`config.mk`:
```
export PLATFORM = ihp-sg13g2
export DESIGN_NAME = wb_pipe_ctrl
export DESIGN_NICKNAME = d
export VERILOG_FILES = /design/src/rtl/wb_pipe_ctrl.sv
export SDC_FILE = /design/constraint.sdc
export NUM_CORES = 1
export LEC_CHECK = 0
export ABC_AREA = 1
export BUFFER_PORTS_ARGS = -buffer_cell sg13g2_buf_2
export CAP_MARGIN = 20
export CORE_AREA = 22 22 85 88
export DETAILED_ROUTE_END_ITERATION = 7
export DIE_AREA = 0 0 107 110
export PLACE_DENSITY = 0.67
export SYNTH_ARGS = -nofsm -noshare
export SYNTH_HDL_FRONTEND = slang
export SYNTH_SLANG_ARGS = --single-unit
```
`constraint.sdc`:
```
create_clock -name clk -period 0.8 [get_ports clk]
set_clock_uncertainty 0.2 [all_clocks]
set_input_delay 0.08 -clock clk [delete_from_list [all_inputs] [get_ports clk]]
set_output_delay 0.08 -clock clk [all_outputs]
set_load 0.02 [all_outputs]
```
`src/rtl/wb_pipe_ctrl.sv`:
```
// Writeback controller: decodes a register-file write intent and carries it
// down an NSTAGE-deep stall/flush pipeline. Optional RAW hazard flag under WB_HAZARD_EN.
module wb_pipe_ctrl #(
    parameter int          RA_W      = 3,
    parameter int          NSTAGE    = 3,
    parameter logic [15:0] OP3_WMASK = 16'h1F7F
) (
    input  logic            clk,
    input  logic            rst_n,
    input  logic            in_valid,
    input  logic            stall,
    input  logic            flush,
    input  logic [1:0]      op1,
    input  logic [3:0]      op3,
    input  logic [RA_W-1:0] rd_rb,
    input  logic [RA_W-1:0] ra_op2,
    input  logic [RA_W-1:0] src_a,
    input  logic [RA_W-1:0] src_b,
    output logic [RA_W-1:0] wb_addr,
    output logic            wb_en,
    output logic            hazard
);

    typedef struct packed {
        logic            v;
        logic            we;
        logic [RA_W-1:0] addr;
    } stage_t;

    stage_t [NSTAGE-1:0] stg_q, stg_d;
    logic                we_dec;
    logic [RA_W-1:0]     addr_dec;

    always_comb begin
        we_dec   = 1'b0;
        addr_dec = rd_rb;
        unique case (op1)
            2'b00: begin
                we_dec   = 1'b1;
                addr_dec = ra_op2;
            end
            2'b01: we_dec = 1'b0;
            2'b10: we_dec = (ra_op2 == '0);
            2'b11: we_dec = OP3_WMASK[op3];
            default: we_dec = 1'b0;
        endcase
    end

    always_comb begin
        stg_d = stg_q;
        if (!stall) begin
            stg_d[0] = {in_valid, we_dec, addr_dec};
            for (int n = 1; n < NSTAGE; n++) stg_d[n] = stg_q[n-1];
        end
        if (flush) begin
            for (int n = 0; n < NSTAGE - 1; n++) stg_d[n].v = 1'b0;
            // The entry leaving stage NSTAGE-2 is on the wrong path too.
            if (!stall) stg_d[NSTAGE-1].v = 1'b0;
        end
    end

    always_ff @(posedge clk or negedge rst_n) begin
        if (!rst_n) stg_q <= '0;
        else        stg_q <= stg_d;
    end

    assign wb_en   = stg_q[NSTAGE-1].v & stg_q[NSTAGE-1].we & ~stall;
    assign wb_addr = stg_q[NSTAGE-1].addr;

`ifdef WB_HAZARD_EN
    logic hit;

    // Last stage is excluded: the register file writes before it reads.
    always_comb begin
        hit = 1'b0;
        for (int n = 0; n < NSTAGE - 1; n++) begin
            if (stg_q[n].v && stg_q[n].we &&
                (stg_q[n].addr == src_a || stg_q[n].addr == src_b))
                hit = 1'b1;
        end
    end

    assign hazard = in_valid & hit;
`else
    logic unused_src;
    assign unused_src = ^{src_a, src_b};
    assign hazard     = 1'b0;
`endif

endmodule

```
== After elaboration in Yosys (flattened, before gate mapping) ==
Memories as Yosys holds them, arrays and structs flattened.
Index checks and enable logic that the tools add are counted.
Cells by class
  reductions and logical operators: 2
  multiplexer cells: 8
  equal/unequal tests: 4
  shift operators: 0
  bitwise operators: 3
  divide/modulo/power cells: 0
  magnitude comparators: 1
  multiply operators: 0
  $add $sub $neg: 0
Operator list (number)
  2-to-1 mux 15 bit: 1
  < comparator 4 x 5 -> 1 bit, second input constant: 1
  2-to-1 mux 1 bit: 5
  == test 2 bit, second input constant: 2
  one-hot mux 1 bit (4 select lines): 1
  logical NOT 3 bit: 1
  2-to-1 mux 3 bit: 1
  bitwise AND 1 bit: 2
  == test 2 x 1 -> 1 bit, second input constant: 1
  logical NOT 2 bit: 1
  != test 2 x 1 -> 1 bit, second input constant: 1
  inverter 1 bit: 1
Storage, ports and cells
  output and inout port bits: 5
  input bits: 23
  memory bits (read-only): 16
  latch bits: 0
  bits in writable memories: 0
  bits in registers: 15
  memories: 1
Memory list
  (no name shown): depth 16, bits a word 1, read ports 1, clocked after memory_dff 0, wr ports 0, RTL line 44  | 2'b11: we_dec = OP3_WMASK[op3];

== Longest topological paths before layout ==
Gate-level depths: netlist of run 1.
  depth after elaboration: 6
  depth in mapped cells: 5
  depth with buffers taken out: 5

== Worst setup path before layout of run 1 ==
OpenSTA, ideal clock, no wires.
  path kind: input to register
  from: input stall
  to: register stg_q (netlist bit wb_addr[2])
  path slack: 134 ps
  stages on the path: 3
  data arrival time: 344 ps
  data required time: 478 ps
  path through: buf_16 buf_16 mux2_1
RTL lines
  start, declared: RTL line 11  | input logic stall,
  end signal, assigned: RTL line 64  | else stg_q <= stg_d;
  end, declared: RTL line 30  | stage_t [NSTAGE-1:0] stg_q, stg_d;
No word-level cell between the ends.

== Final worst setup path of run 1 ==
  from: register stg_q[14] in the netlist's numbering
  to: output wb_en
Between the ends
  word-level cells in the longest chain between the ends: 2
RTL lines
  bitwise AND 1 bit (2 in series): RTL line 67  | assign wb_en = stg_q[NSTAGE-1].v & stg_q[NSTAGE-1].we & ~stall;
  end, declared: RTL line 20  | output logic wb_en,
No other way between the ends.

==> results.yml, run 1 <==
outcome:
  status: "finished, violations left"
  violations: "hold timing, setup timing"
drt:
  drtAntennaViolNets: 0
  wl_per_cell_um: 21.8
  drc: 0
  viasPerCell: 5.09
  drt_iter0_drc: 25
  first_pass_iters: 4
  dr_total_vias: 550
  wirelength_um: 2350
clock_tree:
  cts_htree_levels: 2
  cts_made_buffers: 5
  root_buffer: "buf_2"
  clk_path_buf_depth: 2
  tritoncts: "built"
  cts_num_sinks: 15
  hold_buffers: 4
  clkTransAtPathRegs_ns: 0.05
  insertion_delay_ns: 0.18
grt:
  grt_use_total_pct: 3.18
  antenna_found_initial: 0
  grt_pass1_vias: 588
  grt_max_degree: 9
  grt_first_pass_wirelength_um: 3770
  gr-total-overflow: 0
synthesis:
  synth_area_sq_um: 1360
  yosys_warnings: 1
  synth_top_area_share_pct: 54.1
  syn_avg_cell_area_sq_um: 17.2
  yosysUniqueCellTypes: 17
  synth_seq_cells: 15
  synthCells: 79
  synthTopCellsByArea: "dfrbpq_1, nand2_1, buf_16"
  synth_top_cell_by_area: "dfrbpq_1"
  synth_fp_nets: 102
  yosysSeqAreaShare_pct: 54.1
timing:
  slew_headroom_pct: 95.3
  setup_slack_ns: -0.0737
  setup_viol: 1
  whs_ns: -0.118
  final_max_slew_viol_count: 0
  worst_pin_slew_ns: 0.117
  hold_viol_final: 16
  fin_crit_ns: 0.874
  drv_fanout: 0
  rsz0062_at_grt: "true"
  max_freq_mhz: 1140
  period_share_pct: 109
  fin_tns_setup_ns: -0.0737
power:
  power.density_nw_per_um2: 998
  leakage_uw: 0.156
  total_power_uw: 1610
  peakVddDrop_v: 0.00319
floorplan:
  initial_core_util_pct: 33.6
  taps: 0
  coreArea_sq_um: 4040
  ios: 28
  num_rows: 17
  die_h_um: 110
  die_w_um: 107
  dieArea_sq_um: 11800
worst_setup_path:
  critPathLaunchType: "flop"
  critPathArrivalTime_ns: 0.59
  cp_data_required_time_ns: 0.52
  end_kind: "primary output"
  path_class: "reg2out"
  crit_fanout: 2
finish:
  final_cell_mix: "buf_2, dfrbpq_1, nand2_1"
  final_nets: 132
  fin_cells: 108
  area_growth_syn_to_layout_pct: 18.4
  drive_above_1_share_pct: 28.7
  layout.cells.most_common: "buf_2"
  diodes: 0
placement:
  dp.cells: 98
  gp_congestion: 0.511
  numPortBuffers: 20
  place_hpwl_um: 1840
run:
  timing.max_cap.violations: 0
hold_path:
  hp-class: "in2reg"
sequential cells by signal (all words and copies together) (netlist names):
signal   count
wb_addr      3
stg_q       12
path summary, 6_finish.rpt:
check,startpoint,to,slack (ns),cells after the start
setup reg to reg,stg_q[13],stg_q[13],0.13,3
hold reg to reg,stg_q[5],stg_q[5],0.09,2
setup / recovery,stg_q[14],wb_en,-0.07,2
min in group asynchronous,rst_n,stg_q[7],-0.05,1
max in group asynchronous,rst_n,stg_q[0],0.32,2
hold / removal,op1[1],stg_q[3],-0.12,3
cell type report:
class                      count  area (sq um)
inverter                      12          70.8
clock inverter                 1          5.44
multi-input combinational     44           405
sequential                    15           737
fill                         271          2430
timing repair buffer          30           337
tie                            1          7.26
clock buffer                   5          45.4
logic make-up after synthesis:
| family | synth area share (%) |
|---|---|
| multiplexers | 4.01 |
| AO/OA/AOI/OAI | 10.4 |
| flip-flops | 54.1 |
| buffers and inverters | 15.8 |
| AND/OR/NAND/NOR | 15.1 |
| other | 0.535 |
worst max-delay path, cell delays in order (launching register included):
cell and delay [ns]:
dfrbpq_1 0.19, and3_1 0.14, buf_8 0.08
synthesized netlist by cell type:
master and count:
buf_16 2, nand3_1 3, mux2_1 3, buf_1 4, and3_1 1, a21oi_1 5
o21ai_1 7, buf_8 1, dfrbpq_1 15, inv_4 1, tielo 1, nand2_1 14
a22oi_1 3, nand2b_1 1, nor2_2 1, inv_1 11, nor2_1 6
timing repair:
action | in CTS | in global routing
setup buffers | 1 | 0
gates resized for setup | 1 | 2
pin swaps | 1 | 2
hold endpoints to repair | 16 | 16
setup endpoints to repair | 1 | 2
stage by stage:
stage | setup WS (ns) | instance area, sq um | util [%]
finish | -0.0737 | 1610 | 39.8
global route | -0.113 | 1610 | 39.8
CTS | -0.0744 | 1610 | 39.9
detailed placement | 0.0142 | 1470 | 36.5
global placement | 0.0125 | 1470 | 36.5
floorplan | 0.134 | 1360 | -
report_power, final:
part | internal [uW] | switching (uW)
combinational | 95.4 | 94.2
sequential | 1100 | 20.8
clock | 127 | 170
total | 1320 | 285
metal layers:
layer	wire length (um)	GRT usage, %
Metal4	18	0
Metal5	0	0
Metal2	1490	9.19
Metal3	839	4.11
Power figures use the tool's default switching activity.
==> inputs of run 2 (changes only) <==
Settings changed: BUFFER_PORTS_ARGS -buffer_cell sg13g2_buf_2 to -buffer_cell sg13g2_buf_1.
==> run 2 against run 1 <==
  * Sequential share of layout area is 0.41 points higher
  * Critical path type unchanged
  * Total power is 1.7% lower
  * Final cell count is 0.93% higher
  * Combinational power is 5% lower
  * First-iteration DRC count is 52% lower
  * The flow still finishes with violations (hold timing, setup timing)
  * Clock-buffer cell count stayed put
  * Worst hold slack better by 0.019 ns
==> results.yml, run 2 (synthesis gave the netlist of run 1 again) <==
timing:
  worst_pin_slew_ns: 0.147
  period_share_pct: 107
  setup_viol: 1
  setup_slack_ns: -0.0597
  hold_viol_final: 11
  final_max_slew_viol_count: 0
  rsz0062_at_grt: "true"
  max_freq_mhz: 1160
  whs_ns: -0.0992
  drv_fanout: 0
  slew_headroom_pct: 94.1
  fin_crit_ns: 0.860
outcome:
  violations: "hold timing, setup timing"
  status: "finished, violations left"
placement:
  pre_cts_ws_ns: 0.00698
  place_hpwl_um: 1780
  numPortBuffers: 20
  gp_congestion: 0.511
  dp.cells: 98
power:
  leakage_uw: 0.161
  power.density_nw_per_um2: 993
  peakVddDrop_v: 0.00177
worst_setup_path:
  path_class: "reg2out"
  r2r_end: "stg_q[13]"
  cp_data_required_time_ns: 0.52
  crit_slowest_cell: "dfrbpq_1"
  crit_fanout: 2
  critPathLaunchType: "flop"
  r2r_setup_slack_ns: 0.13
  crit_chain: "and3_1 -> buf_8"
  max_stage_delay_ns: 0.19
  r2r_start: "stg_q[13]"
  end_kind: "primary output"
  reg2regPathDepth: 3
  critPathArrivalTime_ns: 0.58
floorplan:
  die_h_um: 110
  die_w_um: 107
  ios: 28
  num_rows: 17
  initial_core_util_pct: 33.6
  coreArea_sq_um: 4040
  dieArea_sq_um: 11800
  taps: 0
finish:
  largest_register_ffs: 12
  drive_above_1_share_pct: 15.6
  final_cell_mix: "buf_1, dfrbpq_1, nand2_1"
  layout.cells.most_common: "buf_1"
  diodes: 0
  regMostFlops: "stg_q"
  final_util_pct: 39.3
  area_growth_syn_to_layout_pct: 17.1
  final_nets: 133
  fin_cells: 109
drt:
  wirelength_um: 2260
  first_pass_iters: 4
  wl_per_cell_um: 20.7
  drt_iter0_drc: 12
  viasPerCell: 4.98
  drc: 0
  drtAntennaViolNets: 0
  dr_total_vias: 543
clock_tree:
  tritoncts: "built"
  root_buffer: "buf_2"
  clkTransAtPathRegs_ns: 0.04
  hold_buffers: 4
  cts_made_buffers: 5
  insertion_delay_ns: 0.18
  clk_path_buf_depth: 2
  cts_htree_levels: 2
  cts_num_sinks: 15
grt:
  grt_first_pass_wirelength_um: 3480
  grt_max_degree: 9
  gr-total-overflow: 0
  antenna_found_initial: 0
  grt_pass1_vias: 555
  grt_use_total_pct: 2.97
hold_path:
  min_path_cells: 3
  holdCritStartpoint: "op1[1]"
  hp-class: "in2reg"
  worstHoldEndpoint: "stg_q[3]"
run:
  timing.max_cap.violations: 0
## run 2: changes by cell type in the layout (fill, tap and decap cells not counted), sizes merged
cell | previous run | this run
buf | 31 | 32
## run 2: area by class of cell
cell class	instances	area (sq um)
Multi-Input combinational cell	44	405
Inverter	12	70.8
Tie cell	1	7.26
Clock buffer	5	45.4
Fill cell	255	2450
Clock inverter	1	5.44
Timing Repair Buffer	31	321
Sequential cell	15	735
## run 2: power by group
group          total, uW  internal [uW]  switching (uW)
Combinational        181           89.3            91.8
Clock                280            127             153
Sequential          1120           1100            20.5
Total               1580           1310             265
## run 2: how the worst max path moves through the flow
stage | from | to | slack, ns | depth (start not counted)
after floorplan | stall | wb_addr[2] | 0.13 | 3
after global placement | stall | stg_q[3] | 0.003 | 4
after detailed placement | stall | stg_q[2] | 0.007 | 4
after CTS | stg_q[13] | wb_en | -0.07 | 2
after global routing | stg_q[14] | wb_en | -0.11 | 2
final | stg_q[14] | wb_en | -0.06 | 2
## run 2: through the flow
step / area [sq um] / setup TNS, ns / total power, uW
5_1_grt: 1590 / -0.109 / 1640
2_1_floorplan: 1360 / 0 / 1250
6_report: 1590 / -0.0597 / 1580
3_5_place_dp: 1440 / 0 / 1290
3_3_place_gp: 1440 / 0 / 1290
4_1_cts: 1590 / -0.0655 / 1580
## run 2: what timing repair did
| action | CTS | global route |
|---|---|---|
| gates resized for setup | 2 | 4 |
| setup endpoints to repair | 1 | 5 |
| pin swaps | 1 | 1 |
| setup buffers | 2 | 0 |
| hold endpoints to repair | 11 | 10 |
## run 2: routing by layer
metal	vias up	wire length (um)	GRT usage, %
Metal5	-	0	0
Metal3	8	826	3.95
Metal4	0	43	0
Metal1	318	-	-
Metal2	217	1390	8.46
## run 2: critical path, delay by kind of cell, from the launching register on
kind | cells | cell delay [ns]
DFF | 1 | 0.19
and+or+nand+nor | 1 | 0.14
buffers and inverters | 1 | 0.08
==> inputs of run 3 (changes only) <==
Settings changed: PLACE_DENSITY 0.67 to 0.71.
==> run 3 against run 2 <==
  * Largest power group unchanged
  * The flow still finishes with violations (hold timing, setup timing)
  * Sequential power barely moved
  * Combinational power rose by 14%
  * Register-to-register slack barely moved
  * Final cell count rose by 1.8%
  * Design area rose by 3.0%
  * Highest routed layer unchanged
==> results.yml, run 3 (synthesis gave the netlist of run 1 again) <==
power:
  peakVddDrop_v: 0.00419
  power.density_nw_per_um2: 989
  leakage_uw: 0.158
placement:
  numPortBuffers: 20
  pre_cts_ws_ns: -0.0209
  post_dp_cell_area_sq_um: 1430
  place_hpwl_um: 1810
  gp_congestion: 0.527
drt:
  drc: 0
  wirelength_um: 2290
  drtAntennaViolNets: 0
  drt_iter0_drc: 21
  first_pass_iters: 2
  wl_per_cell_um: 20.6
  wl_metal3_um: 1010
  metal2_length_um: 1270
  wl_metal4_um: 13
  dr_total_vias: 551
  viasPerCell: 4.96
finish:
  regMostFlops: "stg_q"
  drive_above_1_share_pct: 16.2
  layout.cells.most_common: "buf_1"
  area_growth_syn_to_layout_pct: 20.6
  nFillCells: 264
  diodes: 0
  final_cell_mix: "buf_1, nand2_1, dfrbpq_1"
  final_nets: 135
  stdcell_area_sq_um: 1640
  largest_register_ffs: 12
timing:
  drv_fanout: 0
  slew_headroom_pct: 93.8
  fin_crit_ns: 0.853
  max_freq_mhz: 1170
  whs_ns: -0.105
  rsz0062_at_grt: "true"
  setup_slack_ns: -0.0534
  fin_tns_setup_ns: -0.0534
  hold_viol_final: 8
  period_share_pct: 107
  final_max_slew_viol_count: 0
  worst_pin_slew_ns: 0.156
  setup_viol: 1
worst_setup_path:
  crit_buf_inv: 1
  critPathLaunchType: "flop"
  r2r_setup_slack_ns: 0.13
  r2r_start: "stg_q[14]"
  reg2regPathDepth: 3
  r2r_end: "stg_q[14]"
  crit_slowest_cell: "dfrbpq_1"
  crit_fanout: 2
  critPathTopFamily: "flip-flops"
  max_stage_delay_ns: 0.18
  path_class: "reg2out"
  crit_chain: "and3_1 -> buf_8"
  end_kind: "primary output"
  cp_data_required_time_ns: 0.52
  critPathArrivalTime_ns: 0.57
clock_tree:
  cts_made_buffers: 5
  hold_buffers: 6
  cts_num_sinks: 15
  clkTransAtPathRegs_ns: 0.04
  root_buffer: "buf_2"
  cts_htree_levels: 2
  tritoncts: "built"
  insertion_delay_ns: 0.18
  clk_path_buf_depth: 2
outcome:
  violations: "hold timing, setup timing"
  status: "finished, violations left"
hold_path:
  worstHoldEndpoint: "stg_q[3]"
  min_path_cells: 3
  hp-class: "in2reg"
  holdCritStartpoint: "op1[1]"
run:
  timing.max_cap.violations: 0
floorplan:
  coreArea_sq_um: 4040
  ios: 28
  die_h_um: 110
  initial_core_util_pct: 33.6
  taps: 0
  dieArea_sq_um: 11800
  num_rows: 17
  die_w_um: 107
grt:
  grt_first_pass_wirelength_um: 3790
  grt_use_total_pct: 3.11
  grt_pass1_vias: 616
  grt_max_degree: 9
  gr-total-overflow: 0
  antenna_found_initial: 0
[run 3: changes by cell type in the layout (fill, tap and decap cells not counted), sizes merged]
cell         previous run  this run
buf                    32        33
dlygate4sd3             4         5
[run 3: layer usage]
layer / part of all wire (%) / track usage (%)
Metal5: 0 / 0
Metal4: 0.57 / 0
Metal3: 44 / 4.81
Metal2: 55 / 7.97
[run 3: worst min-delay path, delay by kind of cell]
kind	cells	cell delay (ns)
AOI/OAI and AO/OA	1	0.05
buffers and inverters	1	0.07
and+or+nand+nor	1	0.05
[run 3: stage by stage]
step | instances | power [uW] | utilization (%)
after floorplan | 79 | 1250 | -
after global placement | 98 | 1280 | 35.4
after detailed placement | 98 | 1290 | 35.4
after CTS | 111 | 1590 | 39.6
after global routing | 111 | 1690 | 40.5
final | 111 | 1620 | 40.5
[run 3: cell type report]
cell class                 count  area (sq um)  share of cell area (%)
tie                            1          7.26                   0.443
timing repair buffer          33           363                    22.2
clock buffer                   5          45.4                    2.77
inverter                      12          70.8                    4.32
sequential                    15           738                    45.1
clock inverter                 1          5.44                   0.333
multi-input combinational     44           406                    24.8
[run 3: worst max path at each step]
| stage | startpoint | endpoint | slack [ns] | cells past startpoint |
|---|---|---|---|---|
| after global routing | stg_q[13] | wb_en | -0.11 | 2 |
| after global placement | stall | wb_addr[0] | -0.006 | 3 |
| after floorplan | stall | wb_addr[2] | 0.13 | 3 |
| after detailed placement | stall | stg_q[1] | -0.02 | 4 |
| final | stg_q[13] | wb_en | -0.05 | 2 |
| after CTS | stg_q[14] | wb_en | -0.06 | 2 |
[run 3: power by group]
part	total, uW	internal, uW	switching, uW
Clock	289	127	161
Combinational	206	112	93.3
Sequential	1130	1100	24.8
[run 3: what timing repair did]
item / CTS / global route
setup endpoints to repair: 1 / 6
setup buffers: 1 / 1
gates cloned: 0 / 0
pin swaps: 1 / 2
hold endpoints to repair: 9 / 10
gates resized for setup: 2 / 8
